===== config.mk =====
export PLATFORM = asap7
export DESIGN_NAME = lz_normalizer64
export DESIGN_NICKNAME = d
export VERILOG_FILES = /design/src/rtl/lz_normalizer64.sv
export SDC_FILE = /design/constraint.sdc
export NUM_CORES = 1
export LEC_CHECK = 0
export BUFFER_PORTS_ARGS = -buffer_cell BUFx4_ASAP7_75t_R
export CAP_MARGIN = 30
export CORE_ASPECT_RATIO = 0.6
export CORE_MARGIN = 1.5
export CORE_UTILIZATION = 35
export CORNER = BC
export CTS_BUF_LIST = BUFx4_ASAP7_75t_R
export DETAILED_ROUTE_END_ITERATION = 6
export PLACE_DENSITY = 0.59
export RECOVER_POWER = 100
export SLEW_MARGIN = 20
export SYNTH_ARGS = -nofsm -noshare
export SYNTH_HDL_FRONTEND = slang
export SYNTH_SLANG_ARGS = --single-unit

===== constraint.sdc =====
# times in ps, capacitances in fF
create_clock -name clk -period 294 [get_ports clk]
set_input_delay 14.7 -clock clk [delete_from_list [all_inputs] [get_ports clk]]
set_output_delay 14.7 -clock clk [all_outputs]
set_load 2 [all_outputs]

===== src/rtl/lz_normalizer64.sv =====
// Iterative 64-bit normaliser: left-shifts an operand by its leading-zero count, one count bit per cycle.
// Optional result self-check (out_err) is enabled by defining NORM_CHECK_EN.
module lz_normalizer64 #(
  parameter int DATA_W = 64,
  parameter int CNT_W  = 8
) (
  input  logic              clk,
  input  logic              rst_n,
  input  logic              in_valid,
  output logic              in_ready,
  input  logic [DATA_W-1:0] in_data,
  input  logic [CNT_W-1:0]  in_cnt,
  input  logic              in_zero,
  output logic              out_valid,
  input  logic              out_ready,
  output logic [DATA_W-1:0] out_data,
  output logic [CNT_W-1:0]  out_shamt,
`ifdef NORM_CHECK_EN
  output logic              out_err,
`endif
  output logic              out_zero
);

  typedef enum logic [1:0] {
    ST_IDLE  = 2'd0,
    ST_SHIFT = 2'd1,
    ST_DONE  = 2'd2
  } state_t;

  state_t            state_q, state_d;
  logic [63:0]       data_q, data_d;
  logic [7:0]        shamt_q, shamt_d;
  logic              zero_q, zero_d;
  logic [2:0]        step_q, step_d;
  logic              valid_q, valid_d;
  logic [63:0]       shifted_s;
  logic              accept_s;

  // One barrel stage: shift left by 2^k with zero fill.
  function automatic logic [63:0] shift_step(input logic [63:0] d, input logic [2:0] k);
    case (k)
      3'd0:    return {d[62:0], 1'b0};
      3'd1:    return {d[61:0], 2'b00};
      3'd2:    return {d[59:0], 4'h0};
      3'd3:    return {d[55:0], 8'h00};
      3'd4:    return {d[47:0], 16'h0000};
      3'd5:    return {d[31:0], 32'h0000_0000};
      default: return d;
    endcase
  endfunction

`ifdef NORM_CHECK_EN
  logic lost_q, lost_d;
  logic err_q, err_d;
  logic lost_now_s;

  // Bits that a 2^k stage would push off the top.
  function automatic logic lost_step(input logic [63:0] d, input logic [2:0] k);
    case (k)
      3'd0:    return d[63];
      3'd1:    return |d[63:62];
      3'd2:    return |d[63:60];
      3'd3:    return |d[63:56];
      3'd4:    return |d[63:48];
      3'd5:    return |d[63:32];
      default: return 1'b0;
    endcase
  endfunction
`endif

  assign accept_s  = in_valid && (state_q == ST_IDLE);
  assign shifted_s = shamt_q[step_q] ? shift_step(data_q, step_q) : data_q;

`ifdef NORM_CHECK_EN
  assign lost_now_s = shamt_q[step_q] ? lost_step(data_q, step_q) : 1'b0;
`endif

  // Next-state and datapath update.
  always_comb begin
    state_d = state_q;
    data_d  = data_q;
    shamt_d = shamt_q;
    zero_d  = zero_q;
    step_d  = step_q;
    valid_d = valid_q;
`ifdef NORM_CHECK_EN
    lost_d  = lost_q;
    err_d   = err_q;
`endif
    case (state_q)
      ST_IDLE: begin
        if (accept_s) begin
          // A zero result is forced at capture so the shift steps leave it at 0.
          zero_d  = in_zero | (|in_cnt[7:6]);
          data_d  = zero_d ? 64'h0 : in_data;
          shamt_d = zero_d ? 8'h00 : {2'b00, in_cnt[5:0]};
          step_d  = 3'd5;
          state_d = ST_SHIFT;
`ifdef NORM_CHECK_EN
          lost_d  = 1'b0;
          err_d   = 1'b0;
`endif
        end else begin
          state_d = ST_IDLE;
        end
      end
      ST_SHIFT: begin
        data_d = shifted_s;
`ifdef NORM_CHECK_EN
        lost_d = lost_q | lost_now_s;
`endif
        if (step_q == 3'd0) begin
          state_d = ST_DONE;
          valid_d = 1'b1;
`ifdef NORM_CHECK_EN
          err_d   = !zero_q && (!shifted_s[63] || lost_q || lost_now_s);
`endif
        end else begin
          step_d = step_q - 3'd1;
        end
      end
      ST_DONE: begin
        if (out_ready) begin
          state_d = ST_IDLE;
          valid_d = 1'b0;
        end else begin
          state_d = ST_DONE;
        end
      end
      default: begin
        state_d = ST_IDLE;
        valid_d = 1'b0;
      end
    endcase
  end

  // State and datapath registers.
  always_ff @(posedge clk or negedge rst_n) begin
    if (!rst_n) begin
      state_q <= ST_IDLE;
      data_q  <= 64'h0;
      shamt_q <= 8'h00;
      zero_q  <= 1'b0;
      step_q  <= 3'd0;
      valid_q <= 1'b0;
`ifdef NORM_CHECK_EN
      lost_q  <= 1'b0;
      err_q   <= 1'b0;
`endif
    end else begin
      state_q <= state_d;
      data_q  <= data_d;
      shamt_q <= shamt_d;
      zero_q  <= zero_d;
      step_q  <= step_d;
      valid_q <= valid_d;
`ifdef NORM_CHECK_EN
      lost_q  <= lost_d;
      err_q   <= err_d;
`endif
    end
  end

  assign in_ready  = (state_q == ST_IDLE);
  assign out_valid = valid_q;
  assign out_data  = data_q;
  assign out_shamt = shamt_q;
  assign out_zero  = zero_q;
`ifdef NORM_CHECK_EN
  assign out_err   = err_q;
`endif

endmodule


# Yosys cells after proc, flatten, opt, wreduce, memory -nomap -nowiden

Cells that the tools add are included.

Output and inout bits: 75
Input port bits: 77
Word-level logic and storage cells: 50
Register bits after elaboration: 79

Eq/ne operators: 13
Bitwise operators: 2
Add/sub/neg operators: 1
Reduce and logical (&&, ||, !) cells: 9
Magnitude comparators: 1
Multiplexer cells: 18

Operator list:

| cell                                                   | number |
|---|---|
| one-hot mux 64 bit (6 select lines)                    | 1 |
| two-way mux 64 bit                                     | 3 |
| one-hot mux 64 bit (2 select lines)                    | 1 |
| inequality test 2 bit (second input constant)          | 4 |
| inequality test 7 x 2 -> 1 bit (second input constant) | 1 |
| equality test 3 x 2 -> 1 bit (second input constant)   | 2 |
| equality test 3 bit (second input constant)            | 2 |
| two-way mux 3 bit                                      | 2 |
| two-way mux 6 bit                                      | 1 |
| one-hot mux 2 bit (3 select lines)                     | 1 |
| one-hot mux 3 bit (2 select lines)                     | 1 |
| AND reduction 3 bit                                    | 2 |
| < comparator 3 x 4 -> 1 bit (second input constant)    | 1 |
| two-way mux 1 bit                                      | 4 |
| two-way mux 2 bit                                      | 2 |
| AND reduction 4 bit                                    | 1 |
| binary-select mux 1 bit (select 3 bit)                 | 1 |
| equality test 3 x 1 -> 1 bit (second input constant)   | 1 |
| zero test 3 bit                                        | 1 |
| one-hot mux 1 bit (3 select lines)                     | 1 |
| subtractor 3 x 1 -> 3 bit (second input constant)      | 1 |
| equality test 2 x 1 -> 1 bit (second input constant)   | 1 |
| equality test 2 bit (second input constant)            | 1 |
| zero test 2 bit                                        | 1 |
| other kinds (7)                                        | 7 |

# Logic depth before layout (Yosys ltp)

Gate-level depths: netlist of the first run.

Word-level depth: 5
Mapped depth: 9
Gate-level depth less buffers: 5

# Worst setup path before layout of the first run

OpenSTA, ideal clock, no wires.

Path kind: flip-flop to flip-flop
Start point: reg step_q[2]
End point: reg data_q[37] (netlist: out_data[37])
Required time: 279.3 ps
Slack: 73.3 ps
Stages on the path, launching flop included: 8
Arrival: 206.0 ps
Setup time: 14.7 ps
Buffers on the path: 2
Cells stage by stage: DFFASRHQNx1 AND2x4 OA211x2 AOI221x1 OA21x2 BUFx6f BUFx12f OA31x2

Longest elaborated chain between the ends: 4
Elaborated cells on any way between the ends: 14
Those cells by class: eq/ne: 7; mux: 5; reduce/logical: 2

RTL lines:

| element                                                                                               | RTL line | RTL |
|---|---|---|
| start: declaration                                                                                    | 34       | `logic [2:0] step_q, step_d;` |
| start signal: assignment                                                                              | 155      | `step_q <= step_d;` |
| binary-select mux 1 bit (select 3 bit), or another cell as far along                                  | 72       | `assign shifted_s = shamt_q[step_q] ? shift_step(data_q, step_q) : data_q;` |
| two-way mux 1 bit (implied by the code) / one-hot mux 64 bit (6 select lines) (equally long branches) | 72, 41   |  |
| inequality test 2 bit (no source line) / two-way mux 64 bit (equally long branches)                   | --       |  |
| AND reduction 4 bit (no source line) / one-hot mux 64 bit (2 select lines) (equally long branches)    | --       |  |
| end signal: assignment                                                                                | 152      | `data_q <= data_d;` |
| end: declaration                                                                                      | 31       | `logic [63:0] data_q, data_d;` |

Parallel ways exist; a longest one is shown, timed or not. The select of a mux whose other input is x is not followed.
A chain may end at the register's enable or synchronous reset.

# Worst setup path after layout of the first run

Start point: reg step_q[0]
End point: reg data_q[58] (netlist: out_data[58])

Same word-level chain as after synthesis.

==> results.md, run 1 <==
- Across the run, the number of max-cap violations was 0.
- The min-delay analysis places its worst path in the category in2reg.
- The final sum of negative setup slack is 0 ps.
- The most critical setup path has its endpoint at out_data[58].
- Counting flops and latches in the post-synthesis netlist gives 77.
- The repair_antennas step left the layout with diodes totalling 0.
- At the end of routability-driven placement, the weighted congestion stood at 0.615.
- After layout, the worst setup slack is 13.1 ps.
- The count of final setup violators is 0.
- The sum of M4 wire segment lengths after detailed routing is 692 um.
- Timing analysis after detailed placement gives a worst setup slack of 43.5 ps.
- Tracing the worst setup path back leads to its startpoint at step_q[0].
- In this run the tightest slew margin relative to its limit is 9.54%.
- The run finished with clean final reports.
- The proportion of layout cells with a drive suffix above 1 is 42.9%.
- The highest fanout seen on the critical path is 37.
- For this block, the routed nets add up to 4050 um of wire.
- TritonCTS built the clock tree.
- The total area inside the core boundary comes to 296 sq um.
- At the worst endpoint, the required time is 332 ps.
- The number of standard cells in the layout, taps in and fillers out is 1,181.
- The kind of start point of the critical path is a flop.
- For this run, the top clock speed supported by timing is 3.56 GHz.
- The number of cells on the worst reg-to-reg path is 6.
- Clock tree synthesis selected as its root buffer the cell BUFx4_ASAP7_75t_R.
- The worst register-to-register path begins at step_q[0].
- Counting tap cells, the placed design contains a total of 1,087 instances.
- The final layout contains 1,155 nets.
- Once the floorplan was initialized, standard cells occupied 35.6% of the core.
- The CTS sink count is 77.
- The number of DRC markers in iteration 0 is 452.
- The number of placement rows is 49.
- Summed over all nets, the half-perimeter wirelength after detailed placement is 2910 um.
- The first-pass GRT wire length is 5760 um.
- The area of all placed cells without fillers is 128 sq um.
- The sum of M3 wire segment lengths after detailed routing is 1670 um.
- The capturing element type of the critical path is a flop.
- Entering global routing, the biggest net connects 78 pins.
- The M2 routed wirelength after detailed routing is 1560 um.
- The filler cells instantiated in the layout total 1,602.
- The overall via count from detail_route is 10,839.
- The overall fraction of global-route tracks in use is 11.4%.
- After layout, the minimum clock period comes to 281 ps.
- The number of slew-limit violations in the final report is 0.
- In this run the mean area of a mapped cell was 0.126 sq um.
- The height of the die is 16.4 um.
- For this design the ratio of total power to cell area is 39,100 nW/um^2.
- The maximum level of the CTS H-tree is 3.
- The number of buffers inserted during clock tree synthesis is 9.
- The die covers 417 sq um.
- In the final layout, flip-flops and latches occupy 29.2 sq um.
- The setup check on the worst reg-to-reg path leaves a slack of 13 ps.
- The multi-input combinational cells in the finished layout cover a total of 64.4 sq um.
- The maximum number of buffers from clock root to sink is 2.
- Counting every instance in the synthesized netlist gives 834.
- The overall power consumption is 5.02 mW.
- At the later pin of the worst-skew pair, clock insertion delay measures 53 ps.
- The number of iterations in the first detailed-routing pass is 4.
- The via density per instance is 9.18.
- Setup repair after global routing left no endpoint under its margin.
- For this run the aggregate overflow at the end of global routing stands at 0.
- The Yosys warning count is 1.
- For the pin with the worst max-slew slack, the measured transition is 289 ps.
- The worst path arrival time is 319 ps.
- The number of failing hold endpoints at the final stage is 0.
- For this run, design rule violations remaining after detail routing come to 0.
- The mapped netlist covers 105 sq um.
- In this run, distinct cell masters in the synthesized netlist total 37.
- The area added between synthesis and finish is 22.2%.
- For the final database, setup skew stands at 4.06 ps.
- The routed wirelength normalized by instance count is 3.43 um.
- Clock-pin slew was measured on the worst setup and hold paths at 20 ps.
- In this run the static leakage power is 66.2 nW.
- The number of global-route vias before repair is 9,091.
- The standard cell area after detailed placement is 122 sq um.
- The number of buffer cells added on primary ports is 149.
- VDD sags by at most 13.0 mV.
- After layout, the worst path uses 95.6% of the clock period.
- The sequential share of the synthesized area is 27.8%.
- The critical path is of the reg2reg type.
- The count of nets left with antenna violations once routing finished came out at 0.
- The capture instance of the worst register-to-register path is out_data[58].
- The number of top-level pins is 152.
- The width of the chip is 25.4 um.
==> cell usage after synthesis <==
cell                     instances  area, sq um
OR3x1_ASAP7_75t_R               13         1.14
OA33x2_ASAP7_75t_R              18         2.62
BUFx2_ASAP7_75t_R               88         6.42
AO32x1_ASAP7_75t_R              62         7.23
NOR3x1_ASAP7_75t_R               1        0.160
AO31x2_ASAP7_75t_R               1        0.233
BUFx12f_ASAP7_75t_R              1        0.262
AO22x1_ASAP7_75t_R              15         1.97
TIEHIx1_ASAP7_75t_R              1       0.0437
BUFx3_ASAP7_75t_R                6        0.525
NAND2x1_ASAP7_75t_R             32         2.80
OA31x2_ASAP7_75t_R              16         3.50
NAND3x1_ASAP7_75t_R              1        0.160
AO211x2_ASAP7_75t_R              1        0.233
AND2x4_ASAP7_75t_R               2        0.292
AND3x1_ASAP7_75t_R              11        0.962
OA222x2_ASAP7_75t_R              4        0.700
AO21x1_ASAP7_75t_R             108         9.45
TIELOx1_ASAP7_75t_R              1       0.0437
AND2x2_ASAP7_75t_R              32         2.80
AO222x2_ASAP7_75t_R             18         3.15
OAI21x1_ASAP7_75t_R              3        0.350
OA21x2_ASAP7_75t_R              64         6.53
INVx1_ASAP7_75t_R               81         3.54
NOR2x1_ASAP7_75t_R              55         4.81
OA211x2_ASAP7_75t_R             35         4.08
OR2x2_ASAP7_75t_R                2        0.175
AOI211x1_ASAP7_75t_R             1        0.175
AOI221x1_ASAP7_75t_R             2        0.408
INVx2_ASAP7_75t_R                1       0.0583
OR4x1_ASAP7_75t_R                1        0.102
DFFASRHQNx1_ASAP7_75t_R         77         29.2
AO221x1_ASAP7_75t_R             57         8.31
AOI21x1_ASAP7_75t_R              9         1.05
AND4x1_ASAP7_75t_R               8        0.816
BUFx6f_ASAP7_75t_R               4        0.583
AOI22x1_ASAP7_75t_R              2        0.292
==> layer usage <==
layer	global-route usage, %	vias up	share of wire [%]
M4	5.66	141	17
M7	0	-	0
M5	2.14	0	3.2
M2	28.8	5924	38
M6	0	0	0
M3	19.2	1150	41
M1	-	3624	-
==> where the power goes <==
part | internal [mW] | switching [mW] | total (mW)
logic | 1.88 | 1.97 | 3.85
clock network | 0.0816 | 0.157 | 0.239
registers | 0.695 | 0.236 | 0.931
total | 2.66 | 2.36 | 5.02
==> worst min path at each step <==
stage,cells after the start,slack [ps],startpoint,to
floorplan,0,-2,rst_n,out_data[0]
global placement,2,34,in_cnt[4],out_shamt[4]
detailed placement,2,34,in_cnt[1],out_shamt[1]
CTS,3,0.07,in_data[27],out_data[27]
global route,3,0.2,in_data[61],out_data[61]
finish,3,4,in_data[61],out_data[61]
==> kinds of logic after synthesis <==
kind of cell / after synthesis / share of synthesized area, %
buffers and inverters: 181 / 10.8
DFF: 77 / 27.8
and+or+nand+nor: 158 / 13.5
AOI/OAI and AO/OA: 416 / 47.8
other: 2 / 0.0832
==> registers in the layout (all words and copies together) (netlist names) <==
register	flops
out_data	64
out_shamt	6
out_valid	1
out_zero	1
state_q	2
step_q	3
==> layout make-up <==
type	count	area share, %
clock inverter	7	0.340
tie	79	2.69
tap	98	2.22
clock buffer	9	0.715
inverter	82	2.80
timing repair buffer	255	18.3
multi-input combinational	574	50.2
sequential	77	22.7
==> cell usage in the layout (no fill, tap or decap), types with 3 or more instances in the layout <==
master	netlist	layout
AO21x1_ASAP7_75t_R	108	108
TIEHIx1_ASAP7_75t_R	1	77
OA222x2_ASAP7_75t_R	4	4
AO221x1_ASAP7_75t_R	57	57
INVx1_ASAP7_75t_R	81	81
OA33x2_ASAP7_75t_R	18	18
BUFx2_ASAP7_75t_R	88	86
OR3x1_ASAP7_75t_R	13	13
OA21x2_ASAP7_75t_R	64	64
AND2x2_ASAP7_75t_R	32	33
BUFx3_ASAP7_75t_R	6	15
NOR2x1_ASAP7_75t_R	55	55
INVx2_ASAP7_75t_R	1	7
AND4x1_ASAP7_75t_R	8	8
OA31x2_ASAP7_75t_R	16	16
DFFASRHQNx1_ASAP7_75t_R	77	77
AO32x1_ASAP7_75t_R	62	62
AND3x1_ASAP7_75t_R	11	11
AO22x1_ASAP7_75t_R	15	15
AO222x2_ASAP7_75t_R	18	18
OAI21x1_ASAP7_75t_R	3	3
AOI21x1_ASAP7_75t_R	9	9
OA211x2_ASAP7_75t_R	35	35
NAND2x1_ASAP7_75t_R	32	32
BUFx6f_ASAP7_75t_R	4	6
BUFx4_ASAP7_75t_R	0	157
==> what timing repair did <==
item	in CTS	in global routing
setup buffers	0	0
hold buffers	68	10
hold endpoints to repair	91	11
resized for setup	0	0
==> worst max-delay path, stage by stage (launching register included) <==
cell and delay [ps]:
DFFASRHQNx1_ASAP7_75t_R 65, AND2x2_ASAP7_75t_R 36, OA211x2_ASAP7_75t_R 36, AOI221x1_ASAP7_75t_R 15
OA21x2_ASAP7_75t_R 20, BUFx6f_ASAP7_75t_R 16, OA31x2_ASAP7_75t_R 42
==> per-stage QoR <==
step | utilization [%] | hold WS, ps
2_1_floorplan | - | -2.20
3_3_place_gp | 41.1 | 34.1
3_5_place_dp | 41.1 | 34.3
4_1_cts | 43.3 | 0.0677
5_1_grt | 43.4 | 0.234
6_report | 43.4 | 3.55
(Power assumes the default switching activity.)
==> run 2, diff against run 1 <==
--- a/config.mk
+++ b/config.mk
@@ -5,6 +5,7 @@
 export SDC_FILE = /design/constraint.sdc
 export NUM_CORES = 1
 export LEC_CHECK = 0
+export ABC_AREA = 1
 export BUFFER_PORTS_ARGS = -buffer_cell BUFx4_ASAP7_75t_R
 export CAP_MARGIN = 30
 export CORE_ASPECT_RATIO = 0.6
@@ -13,7 +14,7 @@
 export CORNER = BC
 export CTS_BUF_LIST = BUFx4_ASAP7_75t_R
 export DETAILED_ROUTE_END_ITERATION = 6
-export PLACE_DENSITY = 0.59
+export PLACE_DENSITY = 0.58
 export RECOVER_POWER = 100
 export SLEW_MARGIN = 20
 export SYNTH_ARGS = -nofsm -noshare
==> results.md, run 2 <==
- The count of final setup violators is 0 (unchanged).
- The number of cells on the worst reg-to-reg path was 7 (was 6).
- The maximum level of the CTS H-tree is 3 (unchanged).
- The Yosys warning count is 1 (unchanged).
- Leading cell types by count after synthesis: 203 x NOR2x1_ASAP7_75t_R, 175 x NAND3x1_ASAP7_75t_R, 144 x NAND2x1_ASAP7_75t_R, 85 x AOI21x1_ASAP7_75t_R, 82 x INVx1_ASAP7_75t_R (was 108 x AO21x1_ASAP7_75t_R, 88 x BUFx2_ASAP7_75t_R, 81 x INVx1_ASAP7_75t_R, 77 x DFFASRHQNx1_ASAP7_75t_R, 64 x OA21x2_ASAP7_75t_R).
- The classification of the worst-slack hold path is in2reg (unchanged).
- The maximum number of buffers from clock root to sink came to 2 (unchanged).
- The worst-margin pin slew was 297 ps (was 289 ps).
- The highest fanout seen on the critical path came to 27 (was 37).
- The overall power consumption was 3.39 mW (was 5.02 mW).
- The global-route layer with the greatest usage is M2 (unchanged).
- RSZ-0062 raised after global routing: false (unchanged).
- The proportion of layout cells with a drive suffix above 1 is 25.9% (was 42.9%).
- The clock edge transition at the registers on the reported setup and hold paths was 21 ps (was 20 ps).
- The synthesized area divided by synthesized cell count is 0.124 sq um (was 0.126 sq um).
- The overall via count from detail_route came to 11,478 (was 10,839).
- The remaining max-slew budget at the tightest pin is 7.08% (was 9.54%).
- The global-route track usage on M3 is 16.6% (was 19.2%).
- The clock skew after layout came to 3.99 ps (was 4.06 ps).
- The detailed-route wire length is 4320 um (was 4050 um).
- The routed wirelength normalized by instance count came to 2.81 um (was 3.43 um).
- Most frequent cells in the layout: 202 x NOR2x1_ASAP7_75t_R, 174 x NAND3x1_ASAP7_75t_R, 157 x BUFx4_ASAP7_75t_R, 144 x NAND2x1_ASAP7_75t_R, 135 x BUFx2_ASAP7_75t_R (was 157 x BUFx4_ASAP7_75t_R, 108 x AO21x1_ASAP7_75t_R, 86 x BUFx2_ASAP7_75t_R, 81 x INVx1_ASAP7_75t_R).
- The post-synthesis instance area is 135 sq um (was 105 sq um).
- The flip-flop count of the largest register after layout is 64 (unchanged).
- The width of the chip is 28.4 um (was 25.4 um).
- The top cell type by total area after synthesis was DFFASRHQNx1_ASAP7_75t_R (unchanged).
- The number of placement rows is 55 (was 49).
- The global routing usage on M4 is 4.05% (was 5.66%).
- The number of top-level pins is 152 (unchanged).
- The number of slew-limit violations in the final report came to 0 (unchanged).
- The CTS sink count is 77 (unchanged).
- The via density per instance is 7.46 (was 9.18).
- The number of global-route vias before repair is 9,975 (was 9,091).
- The final sum of negative setup slack was 0 ps (unchanged).
- The hold path endpoint is out_data[27] (was out_data[61]).
- The initial standard-cell utilization of the core is 35.9% (was 35.6%).
- The clock insertion delay at the later pin of the skew report is 54 ps (was 53 ps).
- The global-route M2 utilization came to 26.9% (was 28.8%).
- The die area is 517 sq um (was 417 sq um).
- The reg-to-reg startpoint is step_q[0] (unchanged).
- The cell family with the largest share of critical-path delay is simple AND/OR/NAND/NOR gates (was compound AO/OA/AOI/OAI gates).
- The async set-or-reset flop fraction in the synthesized netlist is 100% (unchanged).
- The delay of the slowest cell on the worst path is 73 ps (was 65 ps).
- The number of violations of the max-capacitance limit is 0 (unchanged).
- The core area is 376 sq um (was 296 sq um).
- The most frequently used cell type in the post-synthesis netlist is NOR2x1_ASAP7_75t_R (was AO21x1_ASAP7_75t_R).
- The placer's final routability congestion estimate was 0.593 (was 0.615).
- The final routed DRC violation total is 0 (unchanged).
- The capturing element type of the critical path was a flop (unchanged).
- The leakage power came to 93.5 nW (was 66.2 nW).
- The height of the die came to 18.2 um (was 16.4 um).
- The clock period minus final worst setup slack came to 285 ps (was 281 ps).
- The kind of start point of the critical path is a flop (unchanged).
- The startpoint of the most critical hold path is in_data[27] (was in_data[61]).
- The worst setup path category is reg2reg (unchanged).
- The main flop type after synthesis is DFFASRHQNx1_ASAP7_75t_R (unchanged).
- The number of inserted diodes is 0 (unchanged).
- The standard cell area after detailed placement is 154 sq um (was 122 sq um).
- The worst voltage drop across the vdd grid was 9.74 mV (was 13.0 mV).
- The synthesized flop and latch total is 77 (unchanged).
- The required time reported for the critical path endpoint was 333 ps (was 332 ps).
- The post-synthesis cell type count is 28 (was 37).
- The proportion of netlist area held by the largest area contributor is 21.6% (was 27.8%).
- The number of failing hold endpoints at the final stage was 0 (unchanged).
- Run status: finished clean (unchanged).
- The capture instance of the worst register-to-register path is out_data[36] (was out_data[58]).
- The overall fraction of global-route tracks in use is 10.0% (was 11.4%).
- The final net count is 1,472 (was 1,155).
- The M2 routed wirelength after detailed routing was 1920 um (was 1560 um).
- The number of buffer cells added on primary ports is 149 (unchanged).
- The number of cells traversed by the worst hold path came to 5 (was 3).
- The area added between synthesis and finish is 22.0% (was 22.2%).
- The half-perimeter wire length of the detailed placement result is 3260 um (was 2910 um).
- The worst path arrival time was 324 ps (was 319 ps).
- The first-pass GRT wire length was 6240 um (was 5760 um).
- The number of iterations in the first detailed-routing pass is 4 (unchanged).
- The share of the cycle needed by the critical path after routing is 96.9% (was 95.6%).
- The setup slack of the worst register-to-register path is 9 ps (was 13 ps).
- The root buffer cell is BUFx4_ASAP7_75t_R (unchanged).
- The total of cells resized after clock tree synthesis came to 0 (unchanged).
- The highest clock rate is 3.51 GHz (was 3.56 GHz).
- The final antenna-violating net count is 0 (unchanged).
- The sum of M4 wire segment lengths after detailed routing was 545 um (was 692 um).
- The number of buffers inserted during clock tree synthesis is 9 (unchanged).
- The area of all placed cells without fillers is 165 sq um (was 128 sq um).
- The most common cell after layout, fill and taps aside is NOR2x1_ASAP7_75t_R (was BUFx4_ASAP7_75t_R).
- The largest net degree at the start of global routing was 70 (was 78).
- The power density over cell area was 20,500 nW/um^2 (was 39,100 nW/um^2).
- The CTS tree was done (unchanged).
- The sequential share of the synthesized area is 21.6% (was 27.8%).
- The most common cell type on the critical path is OAI21x1_ASAP7_75t_R.
- Series of cell instances along the critical path: NOR2x2 -> NAND2x2 -> OAI21x1 -> OAI21x1 -> BUFx3 -> NAND3x1 -> OAI21x1 (was AND2x2 -> OA211x2 -> AOI221x1 -> OA21x2 -> BUFx6f -> OA31x2).
- The number of DRC markers in iteration 0 was 226 (was 452).
- The master of the slowest instance on the critical path was DFFASRHQNx1_ASAP7_75t_R (unchanged).
- The residual overflow from global routing was 0 (unchanged).
- The sum of M3 wire segment lengths after detailed routing came to 1770 um (was 1670 um).
- Ranking of synthesized cells by area: DFFASRHQNx1_ASAP7_75t_R 22%, NAND3x1_ASAP7_75t_R 21%, NOR2x1_ASAP7_75t_R 13%, NAND2x1_ASAP7_75t_R 9.3%, AOI21x1_ASAP7_75t_R 7.3% (was DFFASRHQNx1_ASAP7_75t_R 28%, AO21x1_ASAP7_75t_R 9.0%, AO221x1_ASAP7_75t_R 7.9%, AO32x1_ASAP7_75t_R 6.9%, OA21x2_ASAP7_75t_R 6.2%).
- The number of buffer and inverter instances along the worst setup path came to 1 (unchanged).
- The post-synthesis instance total was 1,089 (was 834).
[run 2: cell count changes after synthesis, moves of 40 or more]
cell and change:
AOI21x1_ASAP7_75t_R +76, OA21x2_ASAP7_75t_R -58, OAI21x1_ASAP7_75t_R +66, NOR2x1_ASAP7_75t_R +148
AO21x1_ASAP7_75t_R -104, NAND2x1_ASAP7_75t_R +112, AND3x1_ASAP7_75t_R +50, NOR3x1_ASAP7_75t_R +40
AO32x1_ASAP7_75t_R -62, AO221x1_ASAP7_75t_R -57, NAND3x1_ASAP7_75t_R +174
[run 2: power by group]
group          internal [mW]  switching, mW  total [mW]
clock network         0.0886          0.173       0.262
logic                  0.719           1.71        2.43
registers              0.480          0.217       0.697
[run 2: cells by family (layout without fill, tap and decap cells)]
family	Yosys count	in the layout	share of synthesized area, %
DFF	77	77	21.6
buffers and inverters	186	420	8.92
and+or+nand+nor	641	641	53.4
AOI/OAI and AO/OA	183	183	16.1
other	2	79	0.0648
[run 2: area by class of cell]
type | instances | area, sq um
Fill cell | 2083 | 211
Tap cell | 138 | 4.02
Multi-Input combinational cell | 824 | 94.0
Clock inverter | 7 | 0.612
Inverter | 84 | 3.76
Sequential cell | 77 | 29.2
Timing Repair Buffer | 320 | 28.9
Tie cell | 79 | 3.46
Clock buffer | 9 | 0.919
[run 2: how the worst max path moves through the flow]
stage                   start           end  slack, ps  depth (start not counted)
global route        step_q[0]  out_data[44]          6                          7
finish              step_q[0]  out_data[36]          9                          7
global placement    step_q[2]  out_data[31]         43                          8
CTS                 step_q[0]  out_data[24]         35                          8
detailed placement  step_q[0]  out_data[24]         39                          8
floorplan           step_q[1]  out_data[10]         83                         10
[run 2: through the flow]
step / util (%) / setup slack [ps] / std cells / hold slack, ps
2_1_floorplan: - / 83.2 / 1166 / -2.20
3_3_place_gp: 41.0 / 43.2 / 1390 / 34.1
3_5_place_dp: 41.0 / 39.0 / 1390 / 34.1
4_1_cts: 43.9 / 34.8 / 1535 / 0.195
5_1_grt: 43.8 / 6.49 / 1538 / -0.180
6_report: 43.8 / 9.23 / 1538 / 2.76
[run 2: worst reg2reg max path, stage by stage (launching register included)]
cell	delay [ps]
DFFASRHQNx1_ASAP7_75t_R	73
NOR2x2_ASAP7_75t_R	43
NAND2x2_ASAP7_75t_R	26
OAI21x1_ASAP7_75t_R	11
OAI21x1_ASAP7_75t_R	16
BUFx3_ASAP7_75t_R	37
NAND3x1_ASAP7_75t_R	56
OAI21x1_ASAP7_75t_R	9
[run 2: what timing repair did]
item	CTS	global route
hold buffers	129	3
setup buffers	0	0
hold endpoints to repair	111	3
[run 2: per-layer routing]
layer,vias up,part of all wire (%)
M1,4096,-
M2,6451,44
M3,837,41
M4,94,13
M5,0,2.1
M6,0,0
M7,-,0
==> run 3, diff against run 2 <==
--- a/config.mk
+++ b/config.mk
@@ -5,16 +5,14 @@
 export SDC_FILE = /design/constraint.sdc
 export NUM_CORES = 1
 export LEC_CHECK = 0
-export ABC_AREA = 1
 export BUFFER_PORTS_ARGS = -buffer_cell BUFx4_ASAP7_75t_R
 export CAP_MARGIN = 30
-export CORE_ASPECT_RATIO = 0.6
 export CORE_MARGIN = 1.5
 export CORE_UTILIZATION = 35
 export CORNER = BC
 export CTS_BUF_LIST = BUFx4_ASAP7_75t_R
 export DETAILED_ROUTE_END_ITERATION = 6
-export PLACE_DENSITY = 0.58
+export PLACE_DENSITY = 0.59
 export RECOVER_POWER = 100
 export SLEW_MARGIN = 20
 export SYNTH_ARGS = -nofsm -noshare
==> results.md, run 3 (same netlist as run 1, synthesis figures left out) <==
- Run status: finished clean (unchanged).
- The clock edge transition at the registers on the reported setup and hold paths is 20 ps (was 21 ps).
- The total number of cells along the worst setup path is 6 (was 7).
- The delay of the slowest cell on the worst path is 61 ps (was 73 ps).
- The root buffer cell is BUFx4_ASAP7_75t_R (unchanged).
- The kind of start point of the critical path is a flop (unchanged).
- The most common cell after layout, fill and taps aside is BUFx4_ASAP7_75t_R (was NOR2x1_ASAP7_75t_R).
- The clock network fraction of total power is 4.8% (was 7.7%).
- The sum of M3 wire segment lengths after detailed routing was 1950 um (was 1770 um).
- The highest fanout seen on the critical path is 52 (was 27).
- The remaining max-slew budget at the tightest pin is 1.68% (was 7.08%).
- The number of failing hold endpoints at the final stage is 0 (unchanged).
- The number of slew-limit violations in the final report came to 0 (unchanged).
- The number of instances in the placed design came to 1,117 (was 1,390).
- The timing endpoint of the critical path is out_data[32] (was out_data[36]).
- The standard cell area after detailed placement is 123 sq um (was 154 sq um).
- The number of DRC markers in iteration 0 is 511 (was 226).
- The classification of the worst-slack hold path is in2reg (unchanged).
- The first-pass GRT wire length came to 5730 um (was 6240 um).
- The source of the critical timing path is state_q[0] (was step_q[0]).
- The reg-to-reg startpoint is state_q[0] (was step_q[0]).
- The capturing element type of the critical path was a flop (unchanged).
- The setup slack of the worst register-to-register path was 22 ps (was 9 ps).
- The clock insertion delay at the later pin of the skew report is 50 ps (was 54 ps).
- The detailed-route wire length is 3990 um (was 4320 um).
- The worst-margin pin slew is 315 ps (was 297 ps).
- The number of global-route vias before repair is 9,218 (was 9,975).
- The number of cells on the worst reg-to-reg path came to 6 (was 7).
- The power dissipated by switching net loads is 2.34 mW (was 2.10 mW).
- The placement-stage worst setup slack is 53.3 ps (was 39.0 ps).
- The leakage power is 64.9 nW (was 93.5 nW).
- The proportion of layout cells with a drive suffix above 1 is 41.2% (was 25.9%).
- The routed wirelength normalized by instance count was 3.39 um (was 2.81 um).
- The master of the slowest instance on the critical path is DFFASRHQNx1_ASAP7_75t_R (unchanged).
- The overall fraction of global-route tracks in use is 11.3% (was 10.0%).
- The worst voltage drop across the vdd grid came to 8.76 mV (was 9.74 mV).
- The number of buffers inserted during clock tree synthesis is 9 (unchanged).
- The switching portion of total power is 46.7% (was 62.0%).
- The CTS tree is done (unchanged).
- The M2 routed wirelength after detailed routing is 1380 um (was 1920 um).
- The overall via count from detail_route is 10,623 (was 11,478).
- The power density over cell area is 39,300 nW/um^2 (was 20,500 nW/um^2).
- The count of buffers added by post-CTS timing repair for setup was 0 (unchanged).
- The number of iterations in the first detailed-routing pass is 5 (was 4).
- The overall power consumption came to 5.00 mW (was 3.39 mW).
- The number of top-level pins was 152 (unchanged).
- The via density per instance is 9.03 (was 7.46).
- The CTS sink count was 77 (unchanged).
- The largest net degree at the start of global routing is 78 (was 70).
- The cell family with the largest share of critical-path delay is simple AND/OR/NAND/NOR gates (unchanged).
- The number of inserted diodes is 0 (unchanged).
- The number of violations of the max-capacitance limit was 0 (unchanged).
- The maximum level of the CTS H-tree is 3 (unchanged).
- The number of placement rows came to 63 (was 55).
- The share of the cycle needed by the critical path after routing is 92.5% (was 96.9%).
- The total of cells resized after clock tree synthesis is 0 (unchanged).
- The post-route core utilization was 43.3% (was 43.8%).
- The area added between synthesis and finish is 20.9% (was 22.0%).
- The placer's final routability congestion estimate was 0.605 (was 0.593).
- The width of the chip came to 20.3 um (was 28.4 um).
- The worst hold-check slack came to 2.20 ps (was 2.76 ps).
- The clock period minus final worst setup slack is 272 ps (was 285 ps).
- The count of final setup violators is 0 (unchanged).
- The required time reported for the critical path endpoint came to 338 ps (was 333 ps).
- The worst setup path category is reg2reg (unchanged).
- RSZ-0062 raised after global routing: false (unchanged).
- The capture instance of the worst register-to-register path was out_data[32] (was out_data[36]).
- The combinational share of power was 77.0% (was 71.7%).
- Series of cell instances along the critical path: INVx1 -> AND2x2 -> BUFx3 -> AND4x1 -> AO21x1 -> AOI21x1 (was NOR2x2 -> NAND2x2 -> OAI21x1 -> OAI21x1 -> BUFx3 -> NAND3x1 -> OAI21x1).
- The final net count was 1,124 (was 1,472).
- The area of all placed cells without fillers is 127 sq um (was 165 sq um).
- The final antenna-violating net count came to 0 (unchanged).
- The number of standard cells in the layout, taps in and fillers out is 1,177 (was 1,538).
- The final routed DRC violation total came to 0 (unchanged).
- The final sum of negative setup slack was 0 ps (unchanged).
- The clock skew after layout was 3.72 ps (was 3.99 ps).
- The worst path arrival time is 316 ps (was 324 ps).
- The maximum number of buffers from clock root to sink was 2 (unchanged).
- The height of the die came to 20.3 um (was 18.2 um).
- The highest clock rate came to 3.68 GHz (was 3.51 GHz).
- The uppermost layer routed is M5 (unchanged).
- The core area is 294 sq um (was 376 sq um).
- The residual overflow from global routing is 0 (unchanged).
- The sum of M4 wire segment lengths after detailed routing came to 508 um (was 545 um).
- The number of buffer and inverter instances along the worst setup path is 2 (was 1).
- The half-perimeter wire length of the detailed placement result came to 2790 um (was 3260 um).
- The flip-flop count of the largest register after layout is 64 (unchanged).
- The smallest setup slack after layout was 22.0 ps (was 9.23 ps).
- The cell-internal power came to 2.66 mW (was 1.29 mW).
- The die area was 413 sq um (was 517 sq um).
- The initial standard-cell utilization of the core is 35.8% (was 35.9%).
- The number of buffer cells added on primary ports is 149 (unchanged).
- The proportion of power drawn by flip-flops and latches is 18.2% (was 20.6%).
- Most frequent cells in the layout: 158 x BUFx4_ASAP7_75t_R, 108 x AO21x1_ASAP7_75t_R, 81 x INVx1_ASAP7_75t_R, 77 x DFFASRHQNx1_ASAP7_75t_R, 77 x TIEHIx1_ASAP7_75t_R (was 202 x NOR2x1_ASAP7_75t_R, 174 x NAND3x1_ASAP7_75t_R, 157 x BUFx4_ASAP7_75t_R, 144 x NAND2x1_ASAP7_75t_R, 135 x BUFx2_ASAP7_75t_R).
run 3: cell count changes in the layout (fill, tap and decap cells not counted), sizes merged, moves of 35 or more:
cell,change
NOR3,-40
NAND3,-174
AOI21,-76
OA21,+58
AO221,+57
AO21,+104
OAI21,-66
AO32,+62
OA211,+35
NAND2,-115
BUF,-95
NOR2,-149
AND3,-50
run 3: how the worst min path moves through the flow:
stage | startpoint | end | slack [ps] | cells after the start
floorplan | rst_n | out_data[0] | -2 | 0
global placement | in_cnt[2] | out_shamt[2] | 34 | 2
detailed placement | in_cnt[1] | out_shamt[1] | 34 | 2
CTS | in_data[25] | out_data[25] | 0.3 | 3
global route | in_data[26] | out_data[26] | 0.1 | 3
finish | out_ready | state_q[1] | 2 | 4
run 3: power groups by stage:
stage | Combinational, mW | Clock [mW] | Sequential, mW
final | 3.85 | 0.240 | 0.911
after global routing | 3.97 | 0.252 | 0.921
after CTS | 3.82 | 0.241 | 0.910
after detailed placement | 3.80 | 0 | 0.923
after global placement | 3.80 | 0 | 0.919
after floorplan | 3.09 | 0 | 0.855
run 3: timing repair:
action,CTS,global route
setup endpoints to repair,0,0
hold buffers,41,4
hold endpoints to repair,61,6
run 3: final cells by class:
class	instances	area, sq um
fillers	1606	167
inverters	82	3.60
clock buffers	10	1.02
flip-flops and latches	77	29.2
well taps	126	3.67
repair buffers	224	21.4
clock inverters	5	0.350
multi-input cells	574	64.4
tie cells	79	3.46
run 3: layer usage:
metal | track usage [%] | vias up
M1 | - | 3561
M2 | 25.7 | 5963
M3 | 23.2 | 975
M4 | 2.79 | 124
M5 | 3.00 | 0
M6 | 0 | 0
M7 | 0 | -
run 3: tightest hold or removal path, delay by kind of cell:
family | cells | cell delay, ps
compound gates | 1 | 18
buf+inv | 3 | 33
